==> config.mk <==
export PLATFORM = ihp-sg13g2
export DESIGN_NAME = muldiv_unit
export DESIGN_NICKNAME = d
export VERILOG_FILES = /design/src/rtl/alu_pkg.sv /design/src/rtl/muldiv_div_core.sv /design/src/rtl/muldiv_unit.sv
export SDC_FILE = /design/constraint.sdc
export NUM_CORES = 1
export LEC_CHECK = 0
export ABC_AREA = 0
export BUFFER_PORTS_ARGS = -buffer_cell sg13g2_buf_2
export CAP_MARGIN = 20
export CORE_ASPECT_RATIO = 0.9
export CORE_MARGIN = 24
export CORE_UTILIZATION = 40
export CTS_CLUSTER_SIZE = 4
export DETAILED_ROUTE_END_ITERATION = 6
export GPL_TIMING_DRIVEN = 0
export MAX_ROUTING_LAYER = Metal4
export PLACE_DENSITY = 0.63
export SLEW_MARGIN = 20
export SYNTH_ARGS = -nofsm -noshare
export SYNTH_HDL_FRONTEND = slang
export SYNTH_SLANG_ARGS = --single-unit
==> constraint.sdc <==
create_clock -name clk -period 7.7 [get_ports clk]
set_input_delay 0.77 -clock clk [delete_from_list [all_inputs] [get_ports clk]]
set_output_delay 0.77 -clock clk [all_outputs]
set_load 0.005 [all_outputs]
==> src/rtl/alu_pkg.sv <==
// rtl/alu_pkg.sv - shared execute-stage encodings: ALU ops, RV32M mul/div ops and their helper masks
package alu_pkg;

  typedef enum logic [3:0] {
    ALU_ADD  = 4'd0,
    ALU_SUB  = 4'd1,
    ALU_SLL  = 4'd2,
    ALU_SLT  = 4'd3,
    ALU_SLTU = 4'd4,
    ALU_XOR  = 4'd5,
    ALU_SRL  = 4'd6,
    ALU_SRA  = 4'd7,
    ALU_OR   = 4'd8,
    ALU_AND  = 4'd9
  } alu_op_t;

  typedef enum logic [2:0] {
    MD_MUL    = 3'd0,
    MD_MULH   = 3'd1,
    MD_MULHSU = 3'd2,
    MD_MULHU  = 3'd3,
    MD_DIV    = 3'd4,
    MD_DIVU   = 3'd5,
    MD_REM    = 3'd6,
    MD_REMU   = 3'd7
  } md_op_t;

  typedef enum logic [1:0] {
    MD_IDLE = 2'd0,
    MD_CALC = 2'd1,
    MD_DONE = 2'd2
  } md_state_t;

  // One bit per md_op_t value, indexed by the op encoding.
  localparam logic [7:0] MD_IS_DIV      = 8'b1111_0000;
  localparam logic [7:0] MD_IS_REM      = 8'b1100_0000;
  localparam logic [7:0] MD_IS_SIGNED_A = 8'b0101_0110;
  localparam logic [7:0] MD_IS_SIGNED_B = 8'b0101_0010;

endpackage

==> src/rtl/muldiv_div_core.sv <==
// rtl/muldiv_div_core.sv - one restoring-division step on unsigned magnitudes
module muldiv_div_core #(
  parameter int XLEN = 32
) (
  input  logic [XLEN-1:0] rem_in,
  input  logic [XLEN-1:0] quo_in,
  input  logic [XLEN-1:0] divisor,
  output logic [XLEN-1:0] rem_out,
  output logic [XLEN-1:0] quo_out
);

  logic [XLEN:0] shifted;
  logic [XLEN:0] diff;

  // quo_in holds the not-yet-consumed dividend bits; its MSB feeds the partial remainder.
  always_comb begin
    shifted = {rem_in, quo_in[XLEN-1]};
    diff    = shifted - {1'b0, divisor};
    if (diff[XLEN]) begin
      rem_out = shifted[XLEN-1:0];
      quo_out = {quo_in[XLEN-2:0], 1'b0};
    end else begin
      rem_out = diff[XLEN-1:0];
      quo_out = {quo_in[XLEN-2:0], 1'b1};
    end
  end

endmodule

==> src/rtl/muldiv_unit.sv <==
// rtl/muldiv_unit.sv - multi-cycle RV32M multiply/divide unit with valid/ready in and out
// MULDIV_FAST_MUL_EN: single-cycle multiplier for the four MUL ops; divides stay iterative.
module muldiv_unit
  import alu_pkg::*;
#(
  parameter int XLEN = 32
) (
  input  logic            clk,
  input  logic            rst_n,
  input  logic            flush,
  input  logic            in_valid,
  output logic            in_ready,
  input  md_op_t          op,
  input  logic [XLEN-1:0] a,
  input  logic [XLEN-1:0] b,
  output logic            out_valid,
  input  logic            out_ready,
  output logic [XLEN-1:0] y,
  output logic            div_zero,
  output logic            busy
);

  localparam int CNT_W = $clog2(XLEN);
  localparam logic [XLEN-1:0] MIN_SIGNED = {1'b1, {(XLEN-1){1'b0}}};

  md_state_t       state;
  logic [CNT_W-1:0] cnt;
  md_op_t          op_q;
  logic            neg_q;
  logic [XLEN-1:0] acc_hi;
  logic [XLEN-1:0] acc_lo;
  logic [XLEN-1:0] opnd;

  logic            accept;
  logic            sa, sb, is_div, is_rem, neg_in;
  logic            b_zero, ovf, special;
  logic [XLEN-1:0] a_mag, b_mag, sp_y;

  assign in_ready  = (state == MD_IDLE) || (state == MD_DONE && out_ready);
  assign out_valid = (state == MD_DONE);
  assign busy      = (state != MD_IDLE);
  assign accept    = in_valid && in_ready && !flush;

  // Operand decode at accept: magnitudes, result sign and the single-cycle special cases.
  always_comb begin
    is_div  = MD_IS_DIV[op];
    is_rem  = MD_IS_REM[op];
    sa      = MD_IS_SIGNED_A[op] & a[XLEN-1];
    sb      = MD_IS_SIGNED_B[op] & b[XLEN-1];
    a_mag   = sa ? -a : a;
    b_mag   = sb ? -b : b;
    neg_in  = is_rem ? sa : (sa ^ sb);
    b_zero  = (b == '0);
    ovf     = (op == MD_DIV || op == MD_REM) && (a == MIN_SIGNED) && (b == '1);
    special = is_div && (b_zero || ovf);
    if (b_zero) sp_y = is_rem ? a : '1;
    else        sp_y = is_rem ? '0 : MIN_SIGNED;
  end

  logic [XLEN:0]     mul_sum;
  logic [XLEN-1:0]   mul_hi_n, mul_lo_n;
  logic [XLEN-1:0]   div_rem_n, div_quo_n;
  logic [2*XLEN-1:0] prod, prod_s;
  logic [XLEN-1:0]   div_res, fin_y;

  // Shift-add: acc_lo holds the multiplier, product bits shift in from the top.
  always_comb begin
    mul_sum  = {1'b0, acc_hi} + ({(XLEN+1){acc_lo[0]}} & {1'b0, opnd});
    mul_hi_n = mul_sum[XLEN:1];
    mul_lo_n = {mul_sum[0], acc_lo[XLEN-1:1]};
  end

  muldiv_div_core #(.XLEN(XLEN)) u_div_core (
    .rem_in  (acc_hi),
    .quo_in  (acc_lo),
    .divisor (opnd),
    .rem_out (div_rem_n),
    .quo_out (div_quo_n)
  );

  // Sign fix-up applied to the final step's output as the result is registered.
  always_comb begin
    prod    = {mul_hi_n, mul_lo_n};
    prod_s  = neg_q ? -prod : prod;
    div_res = MD_IS_REM[op_q] ? div_rem_n : div_quo_n;
    if (MD_IS_DIV[op_q])      fin_y = neg_q ? -div_res : div_res;
    else if (op_q == MD_MUL)  fin_y = prod_s[XLEN-1:0];
    else                      fin_y = prod_s[2*XLEN-1:XLEN];
  end

`ifdef MULDIV_FAST_MUL_EN
  logic [2*XLEN-1:0] fast_a, fast_b, fast_prod;
  logic [XLEN-1:0]   fast_y;

  always_comb begin
    fast_a    = {{XLEN{sa}}, a};
    fast_b    = {{XLEN{sb}}, b};
    fast_prod = fast_a * fast_b;
    fast_y    = (op == MD_MUL) ? fast_prod[XLEN-1:0] : fast_prod[2*XLEN-1:XLEN];
  end
`endif

  always_ff @(posedge clk or negedge rst_n) begin
    if (!rst_n) begin
      state    <= MD_IDLE;
      cnt      <= '0;
      op_q     <= MD_MUL;
      neg_q    <= 1'b0;
      acc_hi   <= '0;
      acc_lo   <= '0;
      opnd     <= '0;
      y        <= '0;
      div_zero <= 1'b0;
    end else if (flush) begin
      state <= MD_IDLE;
      cnt   <= '0;
    end else begin
      case (state)
        MD_CALC: begin
          acc_hi <= MD_IS_DIV[op_q] ? div_rem_n : mul_hi_n;
          acc_lo <= MD_IS_DIV[op_q] ? div_quo_n : mul_lo_n;
          cnt    <= cnt + CNT_W'(1);
          if (cnt == CNT_W'(XLEN-1)) begin
            state    <= MD_DONE;
            y        <= fin_y;
            div_zero <= 1'b0;
          end
        end
        default: begin
          if (accept) begin
            op_q  <= op;
            neg_q <= neg_in;
            cnt   <= '0;
            if (special) begin
              state    <= MD_DONE;
              y        <= sp_y;
              div_zero <= b_zero;
            end
`ifdef MULDIV_FAST_MUL_EN
            else if (!is_div) begin
              state    <= MD_DONE;
              y        <= fast_y;
              div_zero <= 1'b0;
            end
`endif
            else begin
              state  <= MD_CALC;
              acc_hi <= '0;
              acc_lo <= is_div ? a_mag : b_mag;
              opnd   <= is_div ? b_mag : a_mag;
            end
          end else if (state == MD_DONE && out_ready) begin
            state <= MD_IDLE;
          end
        end
      endcase
    end
  end

endmodule

Yosys cells after proc, flatten, opt, wreduce, memory -nomap -nowiden
Memories as Yosys holds them, arrays and structs flattened.
Cells that the tools add are included.
{"block": "op_classes", "n_addsub": 7, "div": 0, "bitwise": 7, "n_mux": 46, "n_lt_le_gt_ge": 2, "n_eq_ne": 10, "reduce_logical": 23, "multipliers": 0, "n_shift": 0}
{"operator": "2-to-1 mux 32 bit", "n": 24}
{"operator": "negator 32 bit", "n": 3}
{"operator": "equality test 32 bit (second input constant)", "n": 2}
{"operator": "2-to-1 mux 64 bit", "n": 1}
{"operator": "negator 64 bit", "n": 1}
{"operator": "adder 32 x 33 -> 33 bit", "n": 1}
{"operator": "AND 33 x 32 -> 33 bit", "n": 1}
{"operator": "subtractor 33 x 32 -> 33 bit", "n": 1}
{"operator": "logical NOT 32 bit", "n": 1}
{"operator": "2-to-1 mux 5 bit", "n": 3}
{"operator": "2-to-1 mux 1 bit", "n": 12}
{"operator": "2-to-1 mux 2 bit", "n": 6}
{"operator": "less-than comparator 3 x 4 -> 1 bit (second input constant)", "n": 2}
{"operator": "AND reduction 4 bit", "n": 2}
{"operator": "equality test 3 bit (second input constant)", "n": 2}
{"operator": "logical AND 1 bit", "n": 6}
{"operator": "AND reduction 3 bit", "n": 2}
{"operator": "nonzero test 2 bit", "n": 3}
{"operator": "adder 5 x 1 -> 5 bit (second input constant)", "n": 1}
{"operator": "equality test 5 bit (second input constant)", "n": 1}
{"operator": "nonzero test 4 bit", "n": 1}
{"operator": "logical NOT 3 bit", "n": 1}
{"operator": "logical OR 1 bit", "n": 3}
{"operator": "!= test 3 bit (second input constant)", "n": 1}
{"operator": "11 further kinds", "n": 14}
{"block": "totals", "elab_cells": 110, "reg_bits": 140, "memories": 6, "mem_bits_rw": 0, "input_bits": 72, "latch_bits": 0, "out_inout_bits": 36, "romBits": 48}
{"name": "(no name shown)", "words": 8, "width": 1, "rd": 1, "rd_ports_with_merged_regs": 0, "wr": 0, "line": "muldiv_unit.sv:121", "source": "acc_lo <= MD_IS_DIV[op_q] ? div_quo_n : mul_lo_n;"}
{"name": "(no name shown)", "words": 8, "width": 1, "rd": 1, "rd_ports_with_merged_regs": 0, "wr": 0, "line": "muldiv_unit.sv:85", "source": "div_res = MD_IS_REM[op_q] ? div_rem_n : div_quo_n;"}
{"name": "(no name shown)", "words": 8, "width": 1, "rd": 1, "rd_ports_with_merged_regs": 0, "wr": 0, "line": "muldiv_unit.sv:49", "source": "sb = MD_IS_SIGNED_B[op] & b[XLEN-1];"}
{"name": "(no name shown)", "words": 8, "width": 1, "rd": 1, "rd_ports_with_merged_regs": 0, "wr": 0, "line": "muldiv_unit.sv:48", "source": "sa = MD_IS_SIGNED_A[op] & a[XLEN-1];"}
{"name": "(no name shown)", "words": 8, "width": 1, "rd": 1, "rd_ports_with_merged_regs": 0, "wr": 0, "line": "muldiv_unit.sv:47", "source": "is_rem = MD_IS_REM[op];"}
{"name": "(no name shown)", "words": 8, "width": 1, "rd": 1, "rd_ports_with_merged_regs": 0, "wr": 0, "line": "muldiv_unit.sv:46", "source": "is_div = MD_IS_DIV[op];"}

Depth between registers and ports, before layout
Gate-level depths: netlist of run 1.
{"block": "logic_depth", "ltp_word": 10, "ltp_mapped": 29, "ltp_nobuf": 20}

By module
A second synthesis of run 1 with hierarchy kept.
{"block": "unflattened", "cells_unflattened": 3119, "area_unflattened_um2": 36197.3}
{"module": "muldiv_unit", "n_inst": 1, "cells_per_inst": 2239, "area_each_um2": 27456.1, "seq_area_each_um2": 6858.4}
{"module": "muldiv_div_core", "n_inst": 1, "cells_per_inst": 880, "area_each_um2": 8741.2, "seq_area_each_um2": 0.0}

Least setup slack after synthesis of run 1
OpenSTA, ideal clock, no wires.
{"block": "synth_path", "path_type": "input to register", "start": "input port b[0]", "end": "register y[30]", "setup_slack_ns": 3.810, "path_buffers": 7, "t_arrival_ns": 3.763, "cell_stages": 27, "setup_ns": 0.127, "t_required_ns": 7.573, "cell_sequence": "buf_4 or4_1 buf_2 nor4_2 and4_1 buf_2 nand3b_1 or4_1 buf_1 nor3_1 nor2b_2 nor2b_1 nand2b_1 nor3_2 nand2b_2 nor3_2 nand2b_1 nor3_2 o21ai_1 nand2b_1 buf_4 a21oi_2 buf_8 nand2_1 buf_8 or4_1 o21ai_1"}
{"block": "synth_via", "elab_chain_cells": 6, "elab_cells_between_ends": 11, "classes_between": "eq/ne (1); mux (4); reduce/logical (6)"}
{"item": "from (decl)", "line": "muldiv_unit.sv:15", "source": "input logic [XLEN-1:0] b,"}
{"item": "equality test 32 bit", "line": "muldiv_unit.sv:54", "source": "ovf = (op == MD_DIV || op == MD_REM) && (a == MIN_SIGNED) && (b == '1);"}
{"item": "logical AND 1 bit", "line": "muldiv_unit.sv:54"}
{"item": "logical OR 1 bit", "line": "muldiv_unit.sv:55", "source": "special = is_div && (b_zero || ovf);"}
{"item": "logical AND 1 bit", "line": "muldiv_unit.sv:55"}
{"item": "nonzero test 2 bit (no line)"}
{"item": "AND reduction 4 bit (no line)"}
{"item": "to (signal assigned)", "line": "muldiv_unit.sv:125", "source": "y <= fin_y;"}
{"item": "to (signal assigned)", "line": "muldiv_unit.sv:136", "source": "y <= sp_y;"}
{"item": "to (decl)", "line": "muldiv_unit.sv:18", "source": "output logic [XLEN-1:0] y,"}
Parallel ways exist; a longest one is shown, timed or not. The select of a mux whose other input is x is not followed.
A chain may end at the register's enable or synchronous reset.

Worst setup path in the final report of run 1
{"block": "layout_path", "start": "register acc_lo[0]", "end": "register y[31]"}
{"block": "layout_via", "elab_chain_cells": 8, "elab_cells_between_ends": 11, "classes_between": "add/sub (3); mux (7); bitwise (1)"}
{"item": "from (decl)", "line": "muldiv_unit.sv:31", "source": "logic [XLEN-1:0] acc_lo;"}
{"item": "from (signal assigned)", "line": "muldiv_unit.sv:121"}
{"item": "from (signal assigned)", "line": "muldiv_unit.sv:149", "source": "acc_lo <= is_div ? a_mag : b_mag;"}
{"item": "AND 33 x 32 -> 33 bit", "line": "muldiv_unit.sv:68", "source": "mul_sum = {1'b0, acc_hi} + ({(XLEN+1){acc_lo[0]}} & {1'b0, opnd});"}
{"item": "adder 32 x 33 -> 33 bit", "line": "muldiv_unit.sv:68"}
{"item": "negator 64 bit", "line": "muldiv_unit.sv:84", "source": "prod_s = neg_q ? -prod : prod;"}
{"item": "2-to-1 mux 64 bit", "line": "muldiv_unit.sv:84"}
{"item": "2-to-1 mux 32 bit", "line": "muldiv_unit.sv:87", "source": "else if (op_q == MD_MUL) fin_y = prod_s[XLEN-1:0];"}
{"item": "2-to-1 mux 32 bit *", "line": "muldiv_unit.sv:86", "source": "if (MD_IS_DIV[op_q]) fin_y = neg_q ? -div_res : div_res;"}
{"item": "2-to-1 mux 32 bit *", "line": "muldiv_unit.sv:123", "source": "if (cnt == CNT_W'(XLEN-1)) begin"}
{"item": "2-to-1 mux 32 bit *", "line": "muldiv_unit.sv:118", "source": "case (state)"}
Mark *: on every way between the ends. The rest lies on a longest branch, timed or not. The select of a mux whose other input is x is not followed.

==> results of run 1 <==
-- synthesized netlist by cell type (all sizes together), types with 45 or more instances --
library cell | n | area [sq um]
a221oi | 54 | 784
and2 | 48 | 435
o21ai | 326 | 2960
buf | 349 | 3610
nor2 | 275 | 2010
nand3 | 118 | 1070
nand2b | 54 | 512
dfrbpq | 140 | 6860
xnor2 | 151 | 2190
nor3 | 78 | 787
a21o | 45 | 572
nand2 | 288 | 2100
inv | 91 | 513
mux2 | 110 | 2000
xor2 | 67 | 973
a22oi | 51 | 553
a21oi | 220 | 2020
-- metal layers --
layer | part of all wire (%) | up-vias | track usage (%)
Metal5 | 0 | - | -
Metal4 | 11 | 0 | 1.61
Metal3 | 47 | 1387 | 21.8
Metal2 | 42 | 10200 | 28.5
Metal1 | - | 9943 | -
-- worst reg2reg max path, delay by kind of cell, from the launching register on --
kind / cells / stage delay [ps]
buffers and inverters: 18 / 3660
AND/OR/NAND/NOR: 5 / 650
multiplexers: 1 / 200
flip-flops: 1 / 160
AO/OA/AOI/OAI: 5 / 650
-- registers in the layout, indices dropped and copies added, names as in the netlist --
signal / cells
state: 2
div_zero: 1
acc_hi: 32
opnd: 32
acc_lo: 32
op_q: 3
cnt: 5
y: 32
neg_q: 1
-- logic make-up after synthesis --
logic type | Yosys count | share of synthesized area [%]
AND/OR/NAND/NOR | 1084 | 29.3
AO/OA/AOI/OAI | 696 | 21.1
buffers and inverters | 440 | 12.6
XOR/XNOR | 218 | 9.69
flip-flops | 140 | 21.0
multiplexers | 111 | 6.25
-- power by group --
| group | switching (uW) | internal (uW) |
|---|---|---|
| Sequential | 57.4 | 1300 |
| Clock | 366 | 926 |
| Combinational | 2100 | 1270 |
| Total | 2530 | 3490 |
-- through the flow --
step | instances | total power [uW] | hold WS, ps | utilization [%] | area (sq um)
floorplan | 2689 | 3570 | 270 | - | 32600
global placement | 2768 | 4400 | 274 | 41.3 | 33400
detailed placement | 2975 | 4610 | 276 | 43.2 | 34900
CTS | 3036 | 5920 | 291 | 46.0 | 37100
global route | 3036 | 6300 | 314 | 46.0 | 37100
finish | 3036 | 6020 | 289 | 46.0 | 37100
-- worst paths after layout --
kind	to	slack (ps)	cells past startpoint
setup / recovery	y[31]	2260	29
hold reg to reg	y[10]	290	2
setup reg to reg	y[31]	2260	29
hold / removal	y[10]	290	2
max in group asynchronous	y[16]	5600	7
min in group asynchronous	acc_lo[9]	1130	3
-- final cells by class --
type	instances	area, sq um	area share [%]
Clock buffer	49	2220	5.98
Sequential cell	140	6860	18.5
Timing Repair Buffer	286	2220	5.97
Buffer	349	3610	9.71
Multi-Input combinational cell	2109	21700	58.3
Clock inverter	12	65.3	0.176
Inverter	91	513	1.38
==> flow_summary.yaml, run 1 <==
flow_run:
  maxCapViolCount: 0
global_routing:
  grt_max_degree: 17
  grt_pass1_vias: 20700
  grt_pass1_wl_microns: 161000
  antenna_found_initial: 0
  track_usage_pct: 17.6
  grt.overflow.total: 0
floorplan:
  rows: 71
  well_tap_count: 0
  start_util_pct: 40.4
  die_x_microns: 349
  io_pins: 108
  core-area_sq_mm: 0.0808
  die_area_sq_mm: 0.111
  die_y_microns: 319
clocking:
  cts.clk_slew.worst_paths_ps: 20
  clock_latency_ps: 300
  cts_hold_buffers: 0
  ctsResizeCount: 0
  clockBufferDepth: 3
  h-tree-depth: 5
  clock-sinks: 140
  clockRootBuffer: "buf_16"
  cts_setup_buffers: 0
  cts_buffers: 49
  cts_tree: "done"
sta:
  max_slew_margin_pct: 74.5
  finalHoldViolCount: 0
  final_max_slew_viol_count: 0
  rsz0062_at_grt: "no"
  worst_slack_ps: 2260
  max_freq_ghz: 0.184
  finalSetupTns_ps: 0
  tightest_slew_ps: 639
  setup_viol: 0
  drv_fanout: 1
  fin_crit_sh_pct: 70.6
  fin_skew_ps: 5.93
  min_period_ps: 5440
synthesis:
  synth_nets: 2761
  ys_warn_count: 1
  synthFlopType: "dfrbpq_1"
  synth_cell_type_count: 46
  postSynthCellCount: 2689
  netlist_area_sq_mm: 0.0326
  ys_seq_area_share_pct: 21.0
  syn_area_per_cell_sq_um: 12.1
  yosys_register_bits: 140
finish:
  area_delta_synth_final_pct: 13.8
  n_fill_cell: 5060
  drive_gt1_share_pct: 10.0
  final_nets: 3098
  layout_commonest_cell: "buf_1"
  diodes: 0
  most-common-layout-cells: "buf_1, o21ai_1, nand2_1"
drt:
  antenna_left: 0
  drt-initial-drc-count: 2076
  dr_total_vias: 21500
  drcViolationCount: 0
  wire_per_inst_microns: 36.7
  dr.pass1.iters: 6
  routed_wl_microns: 112000
  wl_metal2_microns: 47200
  wl_metal3_microns: 52600
  viasPerCell: 7.08
  routed-wl-metal4_microns: 11800
status:
  violations: "fanout limit"
  status: "finished with violations"
setup_path:
  critical_path_arrival_ps: 5620
  crit_path_top_delay_cell: "buf_1"
  crit_type: "flop to flop"
  cpPeakStageDelay_ps: 320
  cp_common_cell: "buf_1"
  cp-start-kind: "flop"
  cp-startpoint: "acc_lo[0]"
  critPathBufInv: 18
  cp.required_ps: 7880
  r2r-start: "acc_lo[0]"
  crit_path_end_kind: "flop"
  crit_fanout: 8
  critical_path.top_delay_family: "buffers and inverters"
place:
  io_buffers: 79
  globalplace.congestion: 0.701
  preCtsSetupSlack_ps: 2330
  dp_hpwl_microns: 93200
worst_hold_path:
  hold_start: "y[10]"
  hp-class: "flop to flop"
power:
  leakagePower_uw: 2.92
  irDropWorstVdd_v: 0.00393
  p_per_area_mw_per_mm2: 162
(Power assumes the default switching activity.)
==> inputs of run 2 (changes only) <==
--- a/config.mk
+++ b/config.mk
@@ -15,7 +15,7 @@
 export DETAILED_ROUTE_END_ITERATION = 6
 export GPL_TIMING_DRIVEN = 0
 export MAX_ROUTING_LAYER = Metal4
-export PLACE_DENSITY = 0.63
+export PLACE_DENSITY = 0.65
 export SLEW_MARGIN = 20
 export SYNTH_ARGS = -nofsm -noshare
 export SYNTH_HDL_FRONTEND = slang
==> constraint.sdc (replaced) <==
create_clock -name clk -period 4.4 [get_ports clk]
set_input_delay 0.44 -clock clk [delete_from_list [all_inputs] [get_ports clk]]
set_output_delay 0.44 -clock clk [all_outputs]
set_load 0.005 [all_outputs]
==> flow_summary.yaml, run 2 (synthesis gave the netlist of run 1 again) <==
drt:
  antenna_left: 0
  wire_per_inst_microns: 36.1
  drt-initial-drc-count: 2342
  dr.pass1.iters: 5
  routed_wl_microns: 113000
  dr_total_vias: 22200
  drcViolationCount: 0
  viasPerCell: 7.07
power:
  leakagePower_uw: 2.88
  p_per_area_mw_per_mm2: 286
  irDropWorstVdd_v: 0.00810
finish:
  final_nets: 3200
  instances_no_fill: 3138
  layout_commonest_cell: "buf_1"
  area_delta_synth_final_pct: 17.0
  most-common-layout-cells: "buf_1, o21ai_1, nand2_1"
  seqCellArea_sq_mm: 0.00686
  diodes: 0
  multiInputGateArea_sq_mm: 0.0217
  n_fill_cell: 4961
  drive_gt1_share_pct: 11.7
floorplan:
  core-area_sq_mm: 0.0808
  rows: 71
  die_area_sq_mm: 0.111
  die_y_microns: 319
  start_util_pct: 40.4
  die_x_microns: 349
  io_pins: 108
  well_tap_count: 0
sta:
  final_max_slew_viol_count: 0
  worst_slack_ps: 84.8
  fin_crit_sh_pct: 98.1
  tightest_slew_ps: 618
  max_freq_ghz: 0.232
  fin_skew_ps: 27.8
  finalHoldViolCount: 0
  finalSetupTns_ps: 0
  min_period_ps: 4320
  max_slew_margin_pct: 75.4
  drv_fanout: 1
  setup_viol: 0
clocking:
  cts_tree: "done"
  cts_hold_buffers: 0
  cts.clk_slew.worst_paths_ps: 20
  clock-sinks: 140
  clockBufferDepth: 3
  clockRootBuffer: "buf_16"
  cts_buffers: 49
  h-tree-depth: 5
  clock_latency_ps: 320
setup_path:
  crit_path_top_delay_cell: "a221oi_1"
  cp-start-kind: "flop"
  crit_path_end_kind: "flop"
  crit_fanout: 8
  critical_path_arrival_ps: 4500
  crit_type: "flop to flop"
  cpPeakStageDelay_ps: 330
  cp_common_cell: "buf_8"
  cp.required_ps: 4580
flow_run:
  maxCapViolCount: 0
global_routing:
  track_usage_pct: 17.8
  grt_pass1_vias: 20900
  top_usage_layer: "Metal2"
  grt.metal2_usage_pct: 28.9
  grt_max_degree: 17
  metal4_usage_pct: 2.05
  grt.overflow.total: 0
  grt_util_metal3_pct: 21.4
  antenna_found_initial: 0
  grt_pass1_wl_microns: 163000
worst_hold_path:
  hp-class: "flop to flop"
place:
  dp.cells: 2974
  globalplace.congestion: 0.700
  preCtsSetupSlack_ps: -946
  dp_hpwl_microns: 92000
  io_buffers: 79
status:
  violations: "fanout limit"
  status: "finished with violations"
-- run 2: changes by cell type in the layout (fill, tap and decap cells not counted), moves of 2 or more --
| cell | before | now |
|---|---|---|
| buf_4 | 18 | 32 |
| buf_8 | 28 | 35 |
| nor3_1 | 67 | 65 |
| nor3_2 | 11 | 13 |
| buf_2 | 137 | 170 |
| buf_1 | 442 | 490 |
-- run 2: worst paths after layout --
check,start,endpoint,slack (ps),depth (start not counted)
hold / removal,y[14],y[14],290,2
hold reg to reg,y[14],y[14],290,2
min in group asynchronous,rst_n,acc_hi[21],790,3
max in group asynchronous,rst_n,opnd[27],2730,6
setup / recovery,opnd[0],y[26],80,33
setup reg to reg,opnd[0],y[26],80,33
-- run 2: final cells by class --
class	instances	share of cell area, %
Multi-Input combinational cell	2109	56.8
Sequential cell	140	18.0
Buffer	348	9.47
Timing Repair Buffer	389	8.45
Clock buffer	49	5.82
Inverter	91	1.35
Clock inverter	12	0.171
-- run 2: routing by layer --
layer | part of all wire (%) | up-vias | wire, microns
Metal1 | - | 10100 | -
Metal2 | 42 | 10500 | 47800
Metal4 | 11 | 0 | 12900
Metal5 | 0 | - | 0
Metal3 | 46 | 1546 | 52400
-- run 2: what timing repair did --
action                                  4_1_cts  5_1_grt
pin swaps                                    15       47
gates resized for setup                      26       43
setup buffers                                65       55
endpoints found under the setup margin       51       89
-- run 2: per-stage QoR --
stage	power, uW	area [sq um]	hold WS [ps]	utilization (%)
2_1_floorplan	6240	32600	270	-
3_3_place_gp	7690	33400	274	41.3
3_5_place_dp	8050	34900	279	43.1
4_1_cts	10500	37700	286	46.7
5_1_grt	11400	38200	300	47.3
6_report	10900	38200	287	47.3
-- run 2: critical path, delay by kind of cell (launching register included) --
| kind | cells | cell delay, ps |
|---|---|---|
| compound gates | 7 | 1080 |
| xor+xnor | 1 | 160 |
| buf+inv | 13 | 1330 |
| flops | 1 | 190 |
| mux | 1 | 210 |
| simple gates | 11 | 1230 |
-- run 2: power breakdown --
part           switching, uW  internal [uW]
Clock                    648           1620
Combinational           3820           2480
Sequential               101           2270
==> inputs of run 3 (changes only) <==
--- a/config.mk
+++ b/config.mk
@@ -13,9 +13,9 @@
 export CORE_UTILIZATION = 40
 export CTS_CLUSTER_SIZE = 4
 export DETAILED_ROUTE_END_ITERATION = 6
-export GPL_TIMING_DRIVEN = 0
+export GPL_TIMING_DRIVEN = 1
 export MAX_ROUTING_LAYER = Metal4
-export PLACE_DENSITY = 0.65
+export PLACE_DENSITY = 0.63
 export SLEW_MARGIN = 20
 export SYNTH_ARGS = -nofsm -noshare
 export SYNTH_HDL_FRONTEND = slang
==> constraint.sdc (replaced) <==
create_clock -name clk -period 4.2 [get_ports clk]
set_input_delay 0.42 -clock clk [delete_from_list [all_inputs] [get_ports clk]]
set_output_delay 0.42 -clock clk [all_outputs]
set_load 0.005 [all_outputs]
==> flow_summary.yaml, run 3 (synthesis gave the netlist of run 1 again) <==
status:
  status: "finished with violations"
  violations: "fanout limit"
clocking:
  cts_tree: "done"
  clock-sinks: 140
  clock_latency_ps: 300
  clockRootBuffer: "buf_16"
  clockBufferDepth: 3
  cts_hold_buffers: 0
  h-tree-depth: 5
  cts.clk_slew.worst_paths_ps: 20
  cts_buffers: 49
floorplan:
  well_tap_count: 0
  die_area_sq_mm: 0.111
  die_y_microns: 319
  rows: 71
  core-area_sq_mm: 0.0808
  io_pins: 108
  start_util_pct: 40.4
  die_x_microns: 349
power:
  p_per_area_mw_per_mm2: 291
  leakagePower_uw: 3.03
  irDropWorstVdd_v: 0.0156
  p_total_uw: 10200
drt:
  drt-initial-drc-count: 1622
  routed-wl-metal4_microns: 5660
  wl_metal2_microns: 40700
  wire_per_inst_microns: 31.7
  antenna_left: 0
  dr_total_vias: 19900
  wl_metal3_microns: 44700
  drcViolationCount: 0
  viasPerCell: 6.92
  dr.pass1.iters: 7
  routed_wl_microns: 91000
setup_path:
  crit_path_end_kind: "flop"
  r2r_slack_ps: 270
  regToRegEndpoint: "y[30]"
  crit_path_top_delay_cell: "nor3_1"
  cpPeakStageDelay_ps: 360
  cp-startpoint: "a[2]"
  setup.worst_path.end: "y[28]"
  r2r-start: "opnd[0]"
  cp.required_ps: 4370
  critical_path_arrival_ps: 4130
  crit_chain: "buf_2 -> nor4_2 -> and4_1 -> and3_1 -> nand3b_1 -> nor3_1 -> nand2b_2 -> or4_1 -> nor3_1 -> nor2b_1 -> nor2b_1 -> nand2b_1 -> nor3_2 -> nand2b_1 -> nor4_1 -> o21ai_1 -> nand2b_1 -> a21oi_2 -> buf_2 -> buf_1 -> nand2_1 -> o21ai_1 -> o21ai_1"
  crit_type: "input port to flop"
  r2r_cells: 23
  cp-start-kind: "input port"
  crit_fanout: 6
finish:
  area_delta_synth_final_pct: 7.23
  layout_commonest_cell: "buf_1"
  drive_gt1_share_pct: 8.50
  most-common-layout-cells: "buf_1, o21ai_1, nand2_1"
  final_nets: 2931
  diodes: 0
  n_fill_cell: 5109
sta:
  rsz0062_at_grt: "no"
  setup_viol: 0
  min_period_ps: 3960
  finalSetupTns_ps: 0
  finalHoldViolCount: 0
  drv_fanout: 1
  fin_skew_ps: 10.6
  max_freq_ghz: 0.252
  tightest_slew_ps: 691
  final_max_slew_viol_count: 0
  fin_crit_sh_pct: 94.4
  max_slew_margin_pct: 72.4
global_routing:
  grt_util_metal3_pct: 18.4
  grt.overflow.total: 0
  grt_pass1_wl_microns: 137000
  metal4_usage_pct: 0.416
  grt_max_degree: 17
  grt.metal2_usage_pct: 23.4
  top_usage_layer: "Metal2"
  grt_pass1_vias: 19300
  track_usage_pct: 14.4
  antenna_found_initial: 0
place:
  io_buffers: 107
  globalplace.congestion: 0.686
  dp_hpwl_microns: 74700
worst_hold_path:
  hp-class: "flop to flop"
flow_run:
  maxCapViolCount: 0
-- run 3: metrics by stage --
step | hold WS (ps) | instances | utilization, % | instance area (sq um) | worst slack (ps)
final | 300 | 2869 | 43.3 | 35000 | 237
after global routing | 308 | 2869 | 43.3 | 35000 | 5.21
after CTS | 299 | 2856 | 43.2 | 34900 | 88.4
after detailed placement | 294 | 2795 | 40.4 | 32600 | 41.7
after global placement | 288 | 2795 | 40.4 | 32600 | 192
after floorplan | 270 | 2689 | - | 32600 | 660
-- run 3: power by group --
part	internal (uW)	switching (uW)
Clock	1700	645
Combinational	1920	3140
Sequential	2380	394
Total	6000	4180
-- run 3: layout make-up --
type / count / area [sq um] / area share (%)
Multi-Input combinational cell: 2109 / 21700 / 61.9
Sequential cell: 140 / 6860 / 19.6
Timing Repair Buffer: 468 / 3680 / 10.5
Clock buffer: 49 / 2220 / 6.35
Inverter: 91 / 513 / 1.47
Clock inverter: 12 / 65.3 / 0.187
-- run 3: metal layers --
metal	up-vias	share of wire, %
Metal1	9603	-
Metal2	9336	45
Metal4	0	6.2
Metal5	-	0
Metal3	915	49
-- run 3: timing repair --
action,in CTS,in global routing
setup endpoints to repair,0,11
resized for setup,0,2
setup buffers,0,13
-- run 3: worst max-delay path: cells and delay by family --
| family | cells | cell delay [ps] |
|---|---|---|
| simple gates | 16 | 2860 |
| buf+inv | 3 | 460 |
| compound gates | 4 | 390 |
-- run 3: worst min path at each step --
stage	start	to	cells past startpoint
2_1_floorplan	y[5]	y[5]	2
3_3_place_gp	y[5]	y[5]	2
3_5_place_dp	y[1]	y[1]	2
4_1_cts	y[1]	y[1]	2
5_1_grt	op[1]	op_q[1]	2
6_report	y[5]	y[5]	2
